`src/rtl/xif_copro_pkg.sv`:
```
// Shared types and instruction patterns for the XIF bit/rotate coprocessor.
// Used by the decoder, the controller and anything talking to the datapath.
package xif_copro_pkg;

    typedef enum logic [1:0] {
        OP_BITREV = 2'd0,
        OP_ROTR   = 2'd1,
        OP_ROTL   = 2'd2,
        OP_NONE   = 2'd3
    } op_e;

    typedef enum logic [1:0] {
        S_IDLE,
        S_WAIT_COMMIT,
        S_EXEC,
        S_RESP
    } state_e;

    // funct7, funct3 and opcode are significant; rs1/rs2/rd are don't-care
    localparam logic [31:0] INSTR_MASK   = 32'hFE00_707F;
    localparam logic [31:0] PAT_BITREV   = 32'h0400_702B;
    localparam logic [31:0] PAT_ROTRIGHT = 32'h0600_702B;
    localparam logic [31:0] PAT_ROTLEFT  = 32'h0800_702B;

endpackage

```
`src/rtl/xif_copro_decoder.sv`:
```
// Combinational decoder: maps an offloaded instruction word to a datapath op.
// Anything that does not match one of the three patterns is OP_NONE.
module xif_copro_decoder
    import xif_copro_pkg::*;
(
    input  logic [31:0] instr_i,
    output op_e         op_o,
    output logic        supported_o
);

    logic [31:0] masked;

    assign masked = instr_i & INSTR_MASK;

    // pattern match on the significant fields
    always_comb begin
        op_o = OP_NONE;
        unique case (1'b1)
            (masked == PAT_BITREV):   op_o = OP_BITREV;
            (masked == PAT_ROTRIGHT): op_o = OP_ROTR;
            (masked == PAT_ROTLEFT):  op_o = OP_ROTL;
            default:                  op_o = OP_NONE;
        endcase
    end

    assign supported_o = (op_o != OP_NONE);

endmodule

```
`src/rtl/xif_copro_ctrl.sv`:
```
// XIF coprocessor controller: one instruction in flight through
// issue, commit, datapath execution with timeout, and result handshake.
module xif_copro_ctrl
    import xif_copro_pkg::*;
#(
    parameter int ID_WIDTH   = 4,
    parameter int DP_TIMEOUT = 15
) (
    input  logic                clk_i,
    input  logic                rst_ni,

    input  logic                issue_valid_i,
    output logic                issue_ready_o,
    input  logic [31:0]         issue_instr_i,
    input  logic [ID_WIDTH-1:0] issue_id_i,
    input  logic [31:0]         issue_rs1_i,
    input  logic [31:0]         issue_rs2_i,
    output logic                issue_accept_o,
    output logic                issue_writeback_o,

    input  logic                commit_valid_i,
    input  logic [ID_WIDTH-1:0] commit_id_i,
    input  logic                commit_kill_i,

    output logic                result_valid_o,
    input  logic                result_ready_i,
    output logic [ID_WIDTH-1:0] result_id_o,
    output logic [4:0]          result_rd_o,
    output logic [31:0]         result_data_o,
    output logic                result_we_o,
    output logic                result_err_o,

    output logic                dp_req_o,
    output op_e                 dp_op_o,
    output logic [31:0]         dp_a_o,
    output logic [4:0]          dp_shamt_o,
    input  logic                dp_done_i,
    input  logic [31:0]         dp_result_i
);

    localparam int CW = $clog2(DP_TIMEOUT + 1);
    localparam logic [CW-1:0] CNT_LAST = CW'(DP_TIMEOUT - 1);

    state_e              state_q, state_d;
    logic                rdy_q;
    logic [CW-1:0]       cnt_q, cnt_d;
    logic [ID_WIDTH-1:0] id_q, id_d;
    logic [4:0]          rd_q, rd_d;
    op_e                 op_q, op_d;
    logic [31:0]         rs1_q, rs1_d;
    logic [4:0]          shamt_q, shamt_d;
    logic [31:0]         data_q, data_d;
    logic                err_q, err_d;

    op_e                 dec_op;
    logic                dec_sup;
    logic                issue_hs;
    logic                unused_rs2;

    // only the low five bits of rs2 matter as a rotate amount
    assign unused_rs2 = ^issue_rs2_i[31:5];

    xif_copro_decoder u_dec (
        .instr_i     (issue_instr_i),
        .op_o        (dec_op),
        .supported_o (dec_sup)
    );

    // rdy_q keeps the port closed until the first edge after reset release
    assign issue_ready_o  = rdy_q & (state_q == S_IDLE);
    assign issue_hs       = issue_valid_i & issue_ready_o;

    assign dp_req_o       = (state_q == S_EXEC);
    assign dp_op_o        = op_q;
    assign dp_a_o         = rs1_q;
    assign dp_shamt_o     = shamt_q;

    assign result_valid_o = (state_q == S_RESP);
    assign result_id_o    = id_q;
    assign result_rd_o    = rd_q;
    assign result_data_o  = data_q;
    assign result_we_o    = result_valid_o & ~err_q;
    assign result_err_o   = result_valid_o & err_q;

    // next-state, latching and offload response
    always_comb begin
        state_d           = state_q;
        cnt_d             = cnt_q;
        id_d              = id_q;
        rd_d              = rd_q;
        op_d              = op_q;
        rs1_d             = rs1_q;
        shamt_d           = shamt_q;
        data_d            = data_q;
        err_d             = err_q;
        issue_accept_o    = 1'b0;
        issue_writeback_o = 1'b0;
        unique case (state_q)
            S_IDLE: begin
                if (issue_hs && dec_sup) begin
                    issue_accept_o    = 1'b1;
                    issue_writeback_o = 1'b1;
                    id_d    = issue_id_i;
                    rd_d    = issue_instr_i[11:7];
                    op_d    = dec_op;
                    rs1_d   = issue_rs1_i;
                    shamt_d = (dec_op == OP_BITREV) ? 5'd0
                                                    : issue_rs2_i[4:0];
                    cnt_d   = '0;
                    if (commit_valid_i && commit_id_i == issue_id_i)
                        state_d = commit_kill_i ? S_IDLE : S_EXEC;
                    else
                        state_d = S_WAIT_COMMIT;
                end
            end
            S_WAIT_COMMIT: begin
                if (commit_valid_i && commit_id_i == id_q) begin
                    state_d = commit_kill_i ? S_IDLE : S_EXEC;
                    cnt_d   = '0;
                end
            end
            S_EXEC: begin
                if (dp_done_i) begin
                    data_d  = dp_result_i;
                    err_d   = 1'b0;
                    cnt_d   = '0;
                    state_d = S_RESP;
                end else if (cnt_q == CNT_LAST) begin
                    data_d  = '0;
                    err_d   = 1'b1;
                    cnt_d   = '0;
                    state_d = S_RESP;
                end else begin
                    cnt_d   = cnt_q + CW'(1);
                end
            end
            S_RESP: begin
                if (result_ready_i)
                    state_d = S_IDLE;
            end
            default: state_d = S_IDLE;
        endcase
    end

    // state, counter and latched instruction fields
    always_ff @(posedge clk_i or negedge rst_ni) begin
        if (!rst_ni) begin
            state_q <= S_IDLE;
            rdy_q   <= 1'b0;
            cnt_q   <= '0;
            id_q    <= '0;
            rd_q    <= '0;
            op_q    <= OP_BITREV;
            rs1_q   <= '0;
            shamt_q <= '0;
            data_q  <= '0;
            err_q   <= 1'b0;
        end else begin
            state_q <= state_d;
            rdy_q   <= 1'b1;
            cnt_q   <= cnt_d;
            id_q    <= id_d;
            rd_q    <= rd_d;
            op_q    <= op_d;
            rs1_q   <= rs1_d;
            shamt_q <= shamt_d;
            data_q  <= data_d;
            err_q   <= err_d;
        end
    end

endmodule
```
`config.mk`:
```
export PLATFORM = ihp-sg13g2
export DESIGN_NAME = xif_copro_ctrl
export DESIGN_NICKNAME = d
export VERILOG_FILES = /design/src/rtl/xif_copro_pkg.sv /design/src/rtl/xif_copro_decoder.sv /design/src/rtl/xif_copro_ctrl.sv
export SDC_FILE = /design/constraint.sdc
export NUM_CORES = 1
export LEC_CHECK = 0
export ABC_AREA = 1
export BUFFER_PORTS_ARGS = -buffer_cell sg13g2_buf_2
export CELL_PAD_IN_SITES_DETAIL_PLACEMENT = 1
export CELL_PAD_IN_SITES_GLOBAL_PLACEMENT = 2
export CORE_MARGIN = 20
export CORE_UTILIZATION = 31
export DETAILED_ROUTE_END_ITERATION = 16
export HOLD_SLACK_MARGIN = 0.15
export PLACE_DENSITY_LB_ADDON = 0.1
export SETUP_SLACK_MARGIN = 0.4
export SLEW_MARGIN = 30
export SYNTH_ARGS = -nofsm -noshare
export SYNTH_HDL_FRONTEND = slang
export SYNTH_SLANG_ARGS = --single-unit
export TNS_END_PERCENT = 5
```
`constraint.sdc`:
```
create_clock -name clk_i -period 1.63 [get_ports clk_i]
set_input_delay 0.2445 -clock clk_i [delete_from_list [all_inputs] [get_ports clk_i]]
set_output_delay 0.2445 -clock clk_i [all_outputs]
set_load 0.01 [all_outputs]
```
* Word level (Yosys, flattened, before mapping)
Index checks and enable logic that the tools add are counted.
** Storage, ports and cells
- Word-level logic and storage cells :: 62
- Bits in registers :: 88
- RAM bits :: 0
- Bits in latches :: 0
- Bits in read-only memories :: 0
- Memories kept :: 0
- Input port bits :: 143
** Operators by class
- Shifts and indexed selects :: 0
- Divide/modulo/power cells :: 0
- Add/sub/neg operators :: 1
- $lt $le $gt $ge :: 0
- Equality and inequality tests :: 14
- $mul :: 0
- Bitwise gates (word level) :: 5
- Reduce and logical (&&, ||, !) cells :: 11
- Muxes and demuxes :: 21
** Operators with widths (count)
- $mux W32 :: 2
- $eq A17 B12 Y1 const B :: 2
- $eq A17 B13 Y1 const B :: 1
- $mux W4 :: 4
- $mux W2 :: 7
- $pmux W4 S3 :: 1
- $eq A4 B4 Y1 :: 2
- $pmux W2 S4 :: 1
- $pmux W2 S3 :: 1
- $mux W5 :: 1
- $add A4 B1 Y4 const B :: 1
- $and A1 B1 Y1 :: 4
- $eq A2 B2 Y1 const B :: 2
- $eq A4 B4 Y1 const B :: 1
- $logic_not A2 Y1 :: 2
- $mux W1 :: 4
- $ne A2 B1 Y1 const B :: 2
- $ne A2 B2 Y1 const B :: 2
- $reduce_and A2 Y1 :: 2
- $reduce_and A4 Y1 :: 1
- $logic_and A1 B1 Y1 :: 3
- $ne A3 B1 Y1 const B :: 1
- $reduce_and A3 Y1 :: 1
- $reduce_bool A3 Y1 :: 1
- 3 further kinds :: 3

* Depth between registers and ports, before layout
Gate-level depths: netlist of run 1.
- Word-level depth :: 6
- Mapped depth :: 10

* Modules after synthesis
From an unflattened synthesis of run 1, not the netlist that was laid out.
** Second synthesis, totals
- Cell total of the unflattened synthesis :: 374
- Area, all modules :: 7148.7 µm²
** By module, submodules not included
- xif_copro_ctrl :: seq. area each 4311.0 µm², cells each 349, instances 1, area each 6923.8 µm²
- xif_copro_decoder :: seq. area each 0.0 µm², cells each 25, instances 1, area each 225.0 µm²

* Least setup slack after synthesis of run 1
No wires, ideal clock.
- Path type :: input-to-output
- Start point :: input port issue_instr_i[2]
- End point :: output port issue_writeback_o
- Arrival time :: 938 ps
- Stages on the path :: 9
- Path slack :: 448 ps
- Path buffers :: 2
- Path through :: inv_2 nand2_2 nor2_1 nand2_2 nor3_2 nor2_2 inv_4 buf_8 buf_1
** On the way
- Word-level cells in the longest chain between the ends :: 6
- Elaborated cells between the ends (all ways) :: 8
- Those cells by class :: 4 x eq/ne; 3 x mux; 1 x reduce/logical
** Ends and longest elaborated chain
- start: declaration :: line xif_copro_ctrl.sv:14 : input logic [31:0] issue_instr_i,
- $eq A17 B13 Y1, or another cell as far along :: line xif_copro_decoder.sv:21 : (masked == PAT_ROTLEFT): op_o = OP_ROTL;
- $pmux W2 S3 (*) :: line xif_copro_decoder.sv:18 : unique case (1'b1)
- $ne A2 B2 Y1 (*) :: line xif_copro_decoder.sv:26 : assign supported_o = (op_o != OP_NONE);
- $logic_and A1 B1 Y1 (*) :: line xif_copro_ctrl.sv:100 : if (issue_hs && dec_sup) begin
- $mux W1 (*) (2 in a row)
- end: declaration :: line xif_copro_ctrl.sv:19 : output logic issue_writeback_o,
Mark *: on every way between the ends. The rest lies on a longest branch, timed or not.

* Worst setup path in the final report of run 1
- Start point :: register state_q[1]
- End point :: register op_q[1] (netlist: dp_op_o[1])
** On the way
- Word-level cells in the longest chain between the ends :: 5
** Ends and longest elaborated chain
- start: declaration :: line xif_copro_ctrl.sv:44 : state_e state_q, state_d;
- start signal: assignment :: line xif_copro_ctrl.sv:159 : state_q <= state_d;
- $logic_not A2 Y1 (*) :: line xif_copro_ctrl.sv:70, xif_copro_ctrl.sv:98
- $and A1 B1 Y1 :: line xif_copro_ctrl.sv:70 : assign issue_ready_o = rdy_q & (state_q == S_IDLE);
- $and A1 B1 Y1 :: line xif_copro_ctrl.sv:71 : assign issue_hs = issue_valid_i & issue_ready_o;
- $logic_and A1 B1 Y1 :: line xif_copro_ctrl.sv:100
- $reduce_and A2 Y1 (no line) (*)
- end signal: assignment :: line xif_copro_ctrl.sv:164 : op_q <= op_d;
- end: declaration :: line xif_copro_ctrl.sv:49 : op_e op_q, op_d;
Marked as above.
A chain may end at the register's enable or synchronous reset.

==> flow_metrics.env, run 1 <==
export IMPL_pin_count=230
export IMPL_worstHoldPathCells=3
export IMPL_die_w_um=190
export IMPL_worstMarginPinSlew_ps=252
export IMPL_dp_hpwl_um=14900
export IMPL_yosysTopAreaCell="dfrbpq_1"
export IMPL_fin_crit_sh_pct=80.1
export IMPL_post_dp_cell_area_um2=8850
export IMPL_gp_congestion=0.573
export IMPL_viasPerCell=4.94
export IMPL_wirelength_um=20300
export IMPL_die_y_um=190
export IMPL_core_um2=22100
export IMPL_syn_area_um2=7000
export IMPL_endpoint="dp_op_o[1]"
export IMPL_synth_ff_type="dfrbpq_1"
export IMPL_final_nets=854
export IMPL_die_area_um2=36200
export IMPL_end_kind="flip-flop"
export IMPL_num_antenna_cells=0
export IMPL_portBuffers=192
export IMPL_firstDrtPassIters=4
export IMPL_slew_viol_final=0
export IMPL_power_density_nw_per_um2=605
export IMPL_start_kind="flip-flop"
export IMPL_final_setup_tns_ps=0
export IMPL_reg2reg_depth=14
export IMPL_grt_max_degree=17
export IMPL_slew_headroom_pct=90.0
export IMPL_synth_seq_cells=88
export IMPL_yosys_top_cells_count="dfrbpq_1, nand2_1, inv_1"
export IMPL_hold_class="in -> reg"
export IMPL_ctsLongestPathBuffers=2
export IMPL_route_vias_total=3539
export IMPL_max_vdd_ir_drop_mv=5.79
export IMPL_setup_ws_ps=325
export IMPL_finalSetupViolCount=0
export IMPL_dp_cells=588
export IMPL_antenna_found_initial=0
export IMPL_synthesis_nets=517
export IMPL_rr_startpoint="state_q[1]"
export IMPL_crit_type="reg -> reg"
export IMPL_synth_most_common_cell="dfrbpq_1"
export IMPL_whs_ps=160
export IMPL_grt_pass1_wl_um=30300
export IMPL_fin_cells=717
export IMPL_drt_iter0_drc=160
export IMPL_cts_clk_slew_worst_paths_ps=30
export IMPL_violations="fanout limit"
export IMPL_yosysSeqAreaShare_pct=61.6
export IMPL_hold_viol_final=0
export IMPL_r2r_slack_ps=330
export IMPL_syn_to_final_growth_pct=59.5
export IMPL_startpoint="state_q[1]"
export IMPL_final_area_um2=11200
export IMPL_yosys_top_cells_area="dfrbpq_1, mux2_1, nand2_1"
export IMPL_worstPathArrival_ps=1480
export IMPL_initial_core_util_pct=31.7
export IMPL_grt_pass1_vias=4056
export IMPL_worstPathRequired_ps=1800
export IMPL_rows=39
export IMPL_place_ws_ps=245
export IMPL_syn_instance_count=374
export IMPL_grt_overflow=0
export IMPL_syn_avg_cell_area_um2=18.7
export IMPL_cts_tree="done"
export IMPL_status="finished with violations"
export IMPL_num_fill_cells=1470
export IMPL_numCtsBuffers=17
export IMPL_synth_top_area_share_pct=61.6
export IMPL_htreeDepth=4
export IMPL_clock_latency_ps=300
export IMPL_drtAntennaViolNets=0
export IMPL_rr_endpoint="dp_op_o[1]"
export IMPL_nWellTaps=0
export IMPL_fmax_mhz=766
export IMPL_remaining_drc_errors=0
export IMPL_skew_ps=6.44
export IMPL_leakage_nw=712
export IMPL_maxCapViolations=0
export IMPL_drive_above_1_share_pct=33.8
export IMPL_rsz0062_at_grt="yes"
export IMPL_root_buffer="buf_8"
export IMPL_crit_fanout=3
export IMPL_yosysWarnings=1
export IMPL_grt_total_usage_pct=7.50
export IMPL_ys_types=22
export IMPL_clock_sink_count=88
export IMPL_fin_crit_ps=1300
export IMPL_drv_fanout=1
export IMPL_drt_wirelength_per_cell_um=28.2
-- cell families (layout without fill, tap and decap cells) --
family	Yosys count	after routing	share of synthesized area [%]
other	1	1	0.104
AOI/OAI and AO/OA	48	48	6.22
muxes	38	38	9.85
buffers and inverters	75	418	7.46
and+or+nand+nor	121	121	14.2
xor gates and xnor gates	3	3	0.622
DFF	88	88	61.6
-- cell type report --
type / instances / area, um2 / share of cell area [%]
flip-flops and latches: 88 / 4310 / 38.6
clock inverters: 8 / 43.5 / 0.390
repair buffers: 331 / 3530 / 31.6
multi-input cells: 210 / 2170 / 19.5
clock buffers: 17 / 749 / 6.71
inverters: 62 / 348 / 3.12
tie cells: 1 / 7.26 / 0.0650
-- power by group --
group	internal [mW]	switching (mW)	total, mW
Sequential	3.46	0.139	3.60
Combinational	0.504	0.464	0.968
Clock	1.48	0.701	2.18
Total	5.45	1.30	6.75
-- layout by cell type (no fill, tap or decap) --
cell type	n
a21oi_1	5
and2_1	1
buf_1	51
buf_16	16
buf_2	197
buf_4	2
buf_8	4
dfrbpq_1	86
dfrbpq_2	2
dlygate4sd3_1	78
inv_1	66
inv_2	3
inv_4	1
mux2_1	38
nand2_1	66
nand2_2	7
nand2b_1	3
nand3_1	11
nor2_1	18
nor2_2	5
nor2b_1	2
nor3_1	3
nor3_2	5
o21ai_1	43
tiehi	1
xnor2_1	2
xor2_1	1
-- metal layers --
| layer | part of all wire (%) | track usage, % | routed length, um | up-vias |
|---|---|---|---|---|
| Metal5 | 0 | 0 | 0 | - |
| Metal4 | 0.35 | 0 | 70 | 0 |
| Metal3 | 42 | 11.2 | 8510 | 14 |
| Metal2 | 58 | 19.8 | 11700 | 1591 |
| Metal1 | - | - | - | 1934 |
-- stage by stage --
| stage | utilization [%] | total power, mW |
|---|---|---|
| floorplan | - | 3.93 |
| detailed placement | 40.1 | 4.46 |
| global route | 50.6 | 7.02 |
| global placement | 40.1 | 4.44 |
| finish | 50.6 | 6.75 |
| CTS | 50.3 | 6.80 |
-- sequential cells by signal, summed over array words and instances, names as in the netlist --
name           cells
dp_shamt_o         5
rdy_q              1
result_rd_o        5
dp_op_o            2
dp_a_o            32
result_data_o     32
cnt_q              4
state_q            2
err_q              1
result_id_o        4
-- worst min-delay path by stage --
stage / startpoint / endpoint / slack (ps)
final: issue_id_i[1] / result_id_o[1] / 160
after global routing: issue_id_i[1] / result_id_o[1] / 160
after CTS: issue_id_i[1] / result_id_o[1] / 150
after detailed placement: result_data_o[11] / result_data_o[11] / 280
after global placement: result_data_o[11] / result_data_o[11] / 280
after floorplan: cnt_q[2] / cnt_q[2] / 280
-- critical path, stage by stage (launching register included) --
cell and delay (ps):
dfrbpq_2 190, nor3_2 120, nand2_2 70, nor3_2 110
buf_1 90, buf_1 60, buf_1 60, buf_2 70
buf_2 70, buf_1 60, buf_1 60, buf_1 60
buf_1 70, nor2_2 30, nor2_2 50
-- repair_timing --
action,4_1_cts,5_1_grt
pin swaps,5,5
hold buffers,78,0
endpoints found under the hold margin,78,0
resized for setup,5,5
setup buffers,20,6
setup endpoints to repair,55,78
Note: power is estimated with default switching activity, not from simulation.
==> inputs of run 2 (changes only) <==
CORE_UTILIZATION = 28   (was 31)
clock period = 1.3 ns   (was 1.63 ns; I/O delays follow)
==> run 2 against run 1 <==
The run still ends with fanout limit unresolved. Worst setup slack worse by 240 ps. Count of clock-buffer cells in the layout is 7 higher. Flip-flop and latch count is the same. Sequential share of layout area decreased by 2.9 points. Clock power grew 30%. Hold slack got worse by 4.4 ps.
==> flow_metrics.env, run 2 (synthesized netlist as in run 1, its figures left out) <==
export IMPL_status="finished with violations"
export IMPL_violations="fanout limit"
export IMPL_antenna_found_initial=0
export IMPL_slew_headroom_pct=90.8
export IMPL_crit_type="reg -> out"
export IMPL_rsz0062_at_grt="yes"
export IMPL_worstPathArrival_ps=1020
export IMPL_path_buf_inv=7
export IMPL_ctsLongestPathBuffers=2
export IMPL_grt_overflow=0
export IMPL_grt_pass1_wl_um=30100
export IMPL_utilization_pct=49.4
export IMPL_hold_class="in -> reg"
export IMPL_grt_total_usage_pct=7.00
export IMPL_dp_hpwl_um=15100
export IMPL_num_antenna_cells=0
export IMPL_nWellTaps=0
export IMPL_final_area_um2=12100
export IMPL_remaining_drc_errors=0
export IMPL_finalSetupViolCount=0
export IMPL_max_vdd_ir_drop_mv=7.87
export IMPL_gp_congestion=0.567
export IMPL_worst_path_stages=8
export IMPL_viasPerCell=4.88
export IMPL_worstPathRequired_ps=1110
export IMPL_dp_cells=593
export IMPL_clock_sink_count=88
export IMPL_most_common_layout_cells="buf_2, dfrbpq_1, dlygate4sd3_1"
export IMPL_power_total_mw=8.73
export IMPL_route_vias_total=3513
export IMPL_final_common_cell="buf_2"
export IMPL_leakage_nw=834
export IMPL_final_setup_tns_ps=0
export IMPL_r2r_slack_ps=130
export IMPL_drv_fanout=1
export IMPL_pwr_share_comb_pct=15.2
export IMPL_rows=41
export IMPL_drtAntennaViolNets=0
export IMPL_start_kind="flip-flop"
export IMPL_cts_clk_slew_worst_paths_ps=30
export IMPL_end_kind="primary output"
export IMPL_numCtsBuffers=17
export IMPL_regArea_um2=4310
export IMPL_crit_fanout=2
export IMPL_fmax_mhz=825
export IMPL_slew_viol_final=0
export IMPL_maxCapViolations=0
export IMPL_crit_top_cell="buf_1"
export IMPL_drt_iter0_drc=97
export IMPL_cp_slowest_stage_delay_ps=180
export IMPL_post_dp_cell_area_um2=9010
export IMPL_drt_wirelength_per_cell_um=28.7
export IMPL_reg2reg_depth=10
export IMPL_drive_above_1_share_pct=42.9
export IMPL_final_nets=850
export IMPL_fin_crit_sh_pct=93.2
export IMPL_power_frac_clock_pct=32.5
export IMPL_min_delay_start="commit_kill_i"
export IMPL_seqPwrFrac_pct=52.4
export IMPL_die_area_um2=39300
export IMPL_whs_ps=155
export IMPL_fin_cells=720
export IMPL_portBuffers=192
export IMPL_endpoint="issue_ready_o"
export IMPL_clock_latency_ps=310
export IMPL_p_switching_mw=1.73
export IMPL_place_ws_ps=17.2
export IMPL_cp_slowest_cell="dfrbpq_1"
export IMPL_num_fill_cells=1588
export IMPL_rr_startpoint="rdy_q"
export IMPL_multi_input_comb_area_um2=2330
export IMPL_p_sw_share_pct=19.9
export IMPL_htreeDepth=4
export IMPL_crit_chain="inv_2 > nor3_2 > buf_1 > buf_1 > buf_1 > buf_1 > buf_1 > buf_2"
export IMPL_rr_endpoint="dp_a_o[10]"
export IMPL_setup_ws_ps=88.1
export IMPL_fin_crit_ps=1210
export IMPL_pin_count=230
export IMPL_cts_tree="done"
export IMPL_internal_power_mw=6.99
export IMPL_power_density_nw_per_um2=722
export IMPL_grt_max_degree=17
export IMPL_firstDrtPassIters=4
export IMPL_cp_top_family="buffers and inverters"
export IMPL_grt_pass1_vias=4059
export IMPL_startpoint="rdy_q"
export IMPL_die_w_um=198
export IMPL_worstMarginPinSlew_ps=230
export IMPL_root_buffer="buf_8"
export IMPL_die_y_um=198
export IMPL_initial_core_util_pct=28.6
export IMPL_hold_viol_final=0
export IMPL_core_um2=24500
export IMPL_skew_ps=7.78
export IMPL_syn_to_final_growth_pct=72.5
export IMPL_wirelength_um=20600
==> run 2: worst min-delay path by stage <==
stage	slack, ps	end	cells after the start
after CTS	150	dp_op_o[1]	5
after global routing	160	dp_op_o[1]	5
after detailed placement	280	result_data_o[8]	2
after global placement	280	result_data_o[4]	2
final	160	state_q[1]	4
after floorplan	280	cnt_q[2]	2
==> run 2: area by class of cell <==
class / count / share of cell area, %
Clock buffer: 24 / 6.62
Clock inverter: 8 / 0.360
Inverter: 62 / 2.94
Multi-Input combinational cell: 210 / 19.3
Sequential cell: 88 / 35.7
Tie cell: 1 / 0.0601
Timing Repair Buffer: 327 / 35.0
==> run 2: layer usage <==
| layer | vias to the layer above | share of wire, % | wire [um] | track usage, % |
|---|---|---|---|---|
| Metal1 | 1942 | - | - | - |
| Metal2 | 1556 | 59 | 12100 | 18.5 |
| Metal3 | 15 | 41 | 8490 | 10.5 |
| Metal4 | 0 | 0.18 | 38 | 0 |
| Metal5 | - | 0 | 0 | 0 |
==> run 2: repair_timing <==
action	in CTS	in global routing
resized for setup	8	95
hold endpoints to repair	81	0
endpoints found under the setup margin	93	93
pin swaps	4	8
hold buffers	79	0
setup buffers	11	5
==> run 2: worst reg2reg max path, stage by stage (launching register included) <==
cell and delay, ps:
dfrbpq_1 180, inv_2 30, nor3_2 110, nand2_2 80, nor3_2 100, nor2_2 80, buf_2 90, buf_8 80
buf_16 80, buf_16 80, mux2_1 140
==> run 2: power by group through the flow <==
stage	clock [mW]	combinational [mW]	sequential, mW
after floorplan	0	0.309	4.61
after global placement	0	1.03	4.54
after detailed placement	0	1.05	4.56
after CTS	2.88	1.22	4.53
after global routing	2.99	1.46	4.62
final	2.83	1.32	4.57
==> inputs of run 3 (changes only) <==
CELL_PAD_IN_SITES_GLOBAL_PLACEMENT = 1   (was 2)
CORE_UTILIZATION = 35   (was 28)
==> run 3 against run 2 <==
The flow still finishes with violations (fanout limit). Die area decreased by 16%. Count of clock-buffer cells in the layout stayed put. Hold slack improved by 7.5 ps. Total power fell by 2.0%. Flip-flop and latch count unchanged. Final cell count unchanged. Non-clock buffer count unchanged. Via count rose by 2.7%.
==> flow_metrics.env, run 3 (synthesized netlist as in run 1, its figures left out) <==
export IMPL_status="finished with violations"
export IMPL_violations="fanout limit"
export IMPL_dp_hpwl_um=14900
export IMPL_viasPerCell=5.01
export IMPL_crit_top_cell="nor3_2"
export IMPL_route_vias_total=3607
export IMPL_drt_iter0_drc=131
export IMPL_ctsLongestPathBuffers=2
export IMPL_worstMarginPinSlew_ps=248
export IMPL_root_buffer="buf_8"
export IMPL_leakage_nw=528
export IMPL_grt_pass1_wl_um=30800
export IMPL_core_um2=19200
export IMPL_drive_above_1_share_pct=35.0
export IMPL_cts_tree="done"
export IMPL_fmax_mhz=850
export IMPL_die_w_um=181
export IMPL_maxCapViolations=0
export IMPL_max_vdd_ir_drop_mv=5.19
export IMPL_syn_to_final_growth_pct=61.7
export IMPL_num_antenna_cells=0
export IMPL_slew_viol_final=0
export IMPL_pin_count=230
export IMPL_crit_fanout=4
export IMPL_most_common_layout_cells="buf_2, dfrbpq_1, dlygate4sd3_1"
export IMPL_rows=36
export IMPL_final_common_cell="buf_2"
export IMPL_hold_viol_final=0
export IMPL_post_dp_cell_area_um2=8940
export IMPL_reg2reg_depth=8
export IMPL_initial_core_util_pct=36.5
export IMPL_cts_clk_slew_worst_paths_ps=30
export IMPL_drt_wirelength_per_cell_um=29.1
export IMPL_worstPathArrival_ps=980
export IMPL_clock_latency_ps=300
export IMPL_wirelength_um=20900
export IMPL_final_nets=850
export IMPL_grt_total_usage_pct=8.51
export IMPL_htreeDepth=4
export IMPL_drv_fanout=1
export IMPL_drtAntennaViolNets=0
export IMPL_die_y_um=181
export IMPL_fin_crit_ps=1180
export IMPL_cp_top_family="simple AND/OR/NAND/NOR gates"
export IMPL_cp_slowest_stage_delay_ps=200
export IMPL_crit_type="reg -> out"
export IMPL_power_density_nw_per_um2=755
export IMPL_crit_chain="nor3_2 > nand2_2 > nor3_2 > nor2_2 > inv_4 > buf_8"
export IMPL_antenna_found_initial=0
export IMPL_nWellTaps=0
export IMPL_portBuffers=192
export IMPL_worstHoldPathCells=4
export IMPL_clock_sink_count=88
export IMPL_path_buf_inv=2
export IMPL_end_kind="primary output"
export IMPL_grt_max_degree=17
export IMPL_grt_pass1_vias=3961
export IMPL_remaining_drc_errors=0
export IMPL_slew_headroom_pct=90.1
export IMPL_worst_path_stages=6
export IMPL_die_area_um2=32900
export IMPL_final_area_um2=11300
export IMPL_firstDrtPassIters=4
export IMPL_power_total_mw=8.55
export IMPL_rsz0062_at_grt="yes"
export IMPL_grt_overflow=0
export IMPL_num_fill_cells=1238
export IMPL_gp_congestion=0.562
export IMPL_skew_ps=10.3
export IMPL_hold_class="in -> reg"
export IMPL_finalSetupViolCount=0
export IMPL_worstPathRequired_ps=1110
export IMPL_start_kind="flip-flop"
export IMPL_numCtsBuffers=17
export IMPL_cp_slowest_cell="dfrbpq_2"
export IMPL_fin_crit_sh_pct=90.5
export IMPL_final_setup_tns_ps=0
## run 3: cell count changes in the layout (fill, tap and decap cells not counted), moves of 2 or more
cell | previous run | this run
nand2_2 | 47 | 8
nand2_1 | 26 | 65
buf_1 | 29 | 43
buf_8 | 10 | 8
buf_2 | 197 | 201
buf_4 | 4 | 2
inv_1 | 64 | 66
buf_16 | 32 | 17
## run 3: final cells by class
type / instances / area (um2) / share of cell area [%]
clock buffers: 24 / 800 / 7.07
clock inverters: 8 / 43.5 / 0.385
inverters: 62 / 348 / 3.08
multi-input cells: 210 / 2180 / 19.2
flip-flops and latches: 88 / 4310 / 38.1
tie cells: 1 / 7.26 / 0.0641
repair buffers: 327 / 3630 / 32.1
## run 3: what timing repair did
action,4_1_cts,5_1_grt
hold buffers,80,0
setup buffers,6,8
resized for setup,7,14
hold endpoints to repair,80,0
setup endpoints to repair,93,93
pin swaps,5,4
## run 3: final timing paths
check / from / end / slack [ps]
min: dp_done_i / cnt_q[3] / 160
max reg2reg: state_q[1] / result_rd_o[1] / 140
min in group asynchronous: rst_ni / dp_shamt_o[3] / 250
max in group asynchronous: rst_ni / dp_a_o[1] / 700
max: state_q[1] / issue_writeback_o / 120
min reg2reg: result_data_o[5] / result_data_o[5] / 290
## run 3: power breakdown
part	total (mW)	switching [mW]	internal (mW)
logic	1.22	0.591	0.627
clock network	2.81	0.887	1.92
registers	4.53	0.187	4.34
total	8.55	1.67	6.89
## run 3: stage by stage
stage	cells	hold slack [ps]	setup WS [ps]	util (%)
floorplan	374	284	230	-
global placement	594	277	52.8	46.5
detailed placement	594	281	36.8	46.5
CTS	712	153	79.9	58.2
global route	720	162	34.9	59.0
finish	720	163	123	59.0
## run 3: worst min-delay path, delay by kind of cell
family        cells  cell delay, ps
buf+inv           1              70
simple gates      3             150
## run 3: per-layer routing
layer   up-vias  track usage [%]  wire length (um)
Metal4        0                0               174
Metal2     1641             24.1             12800
Metal5        -                0                 0
Metal1     1933                -                 -
Metal3       33             11.5              7910
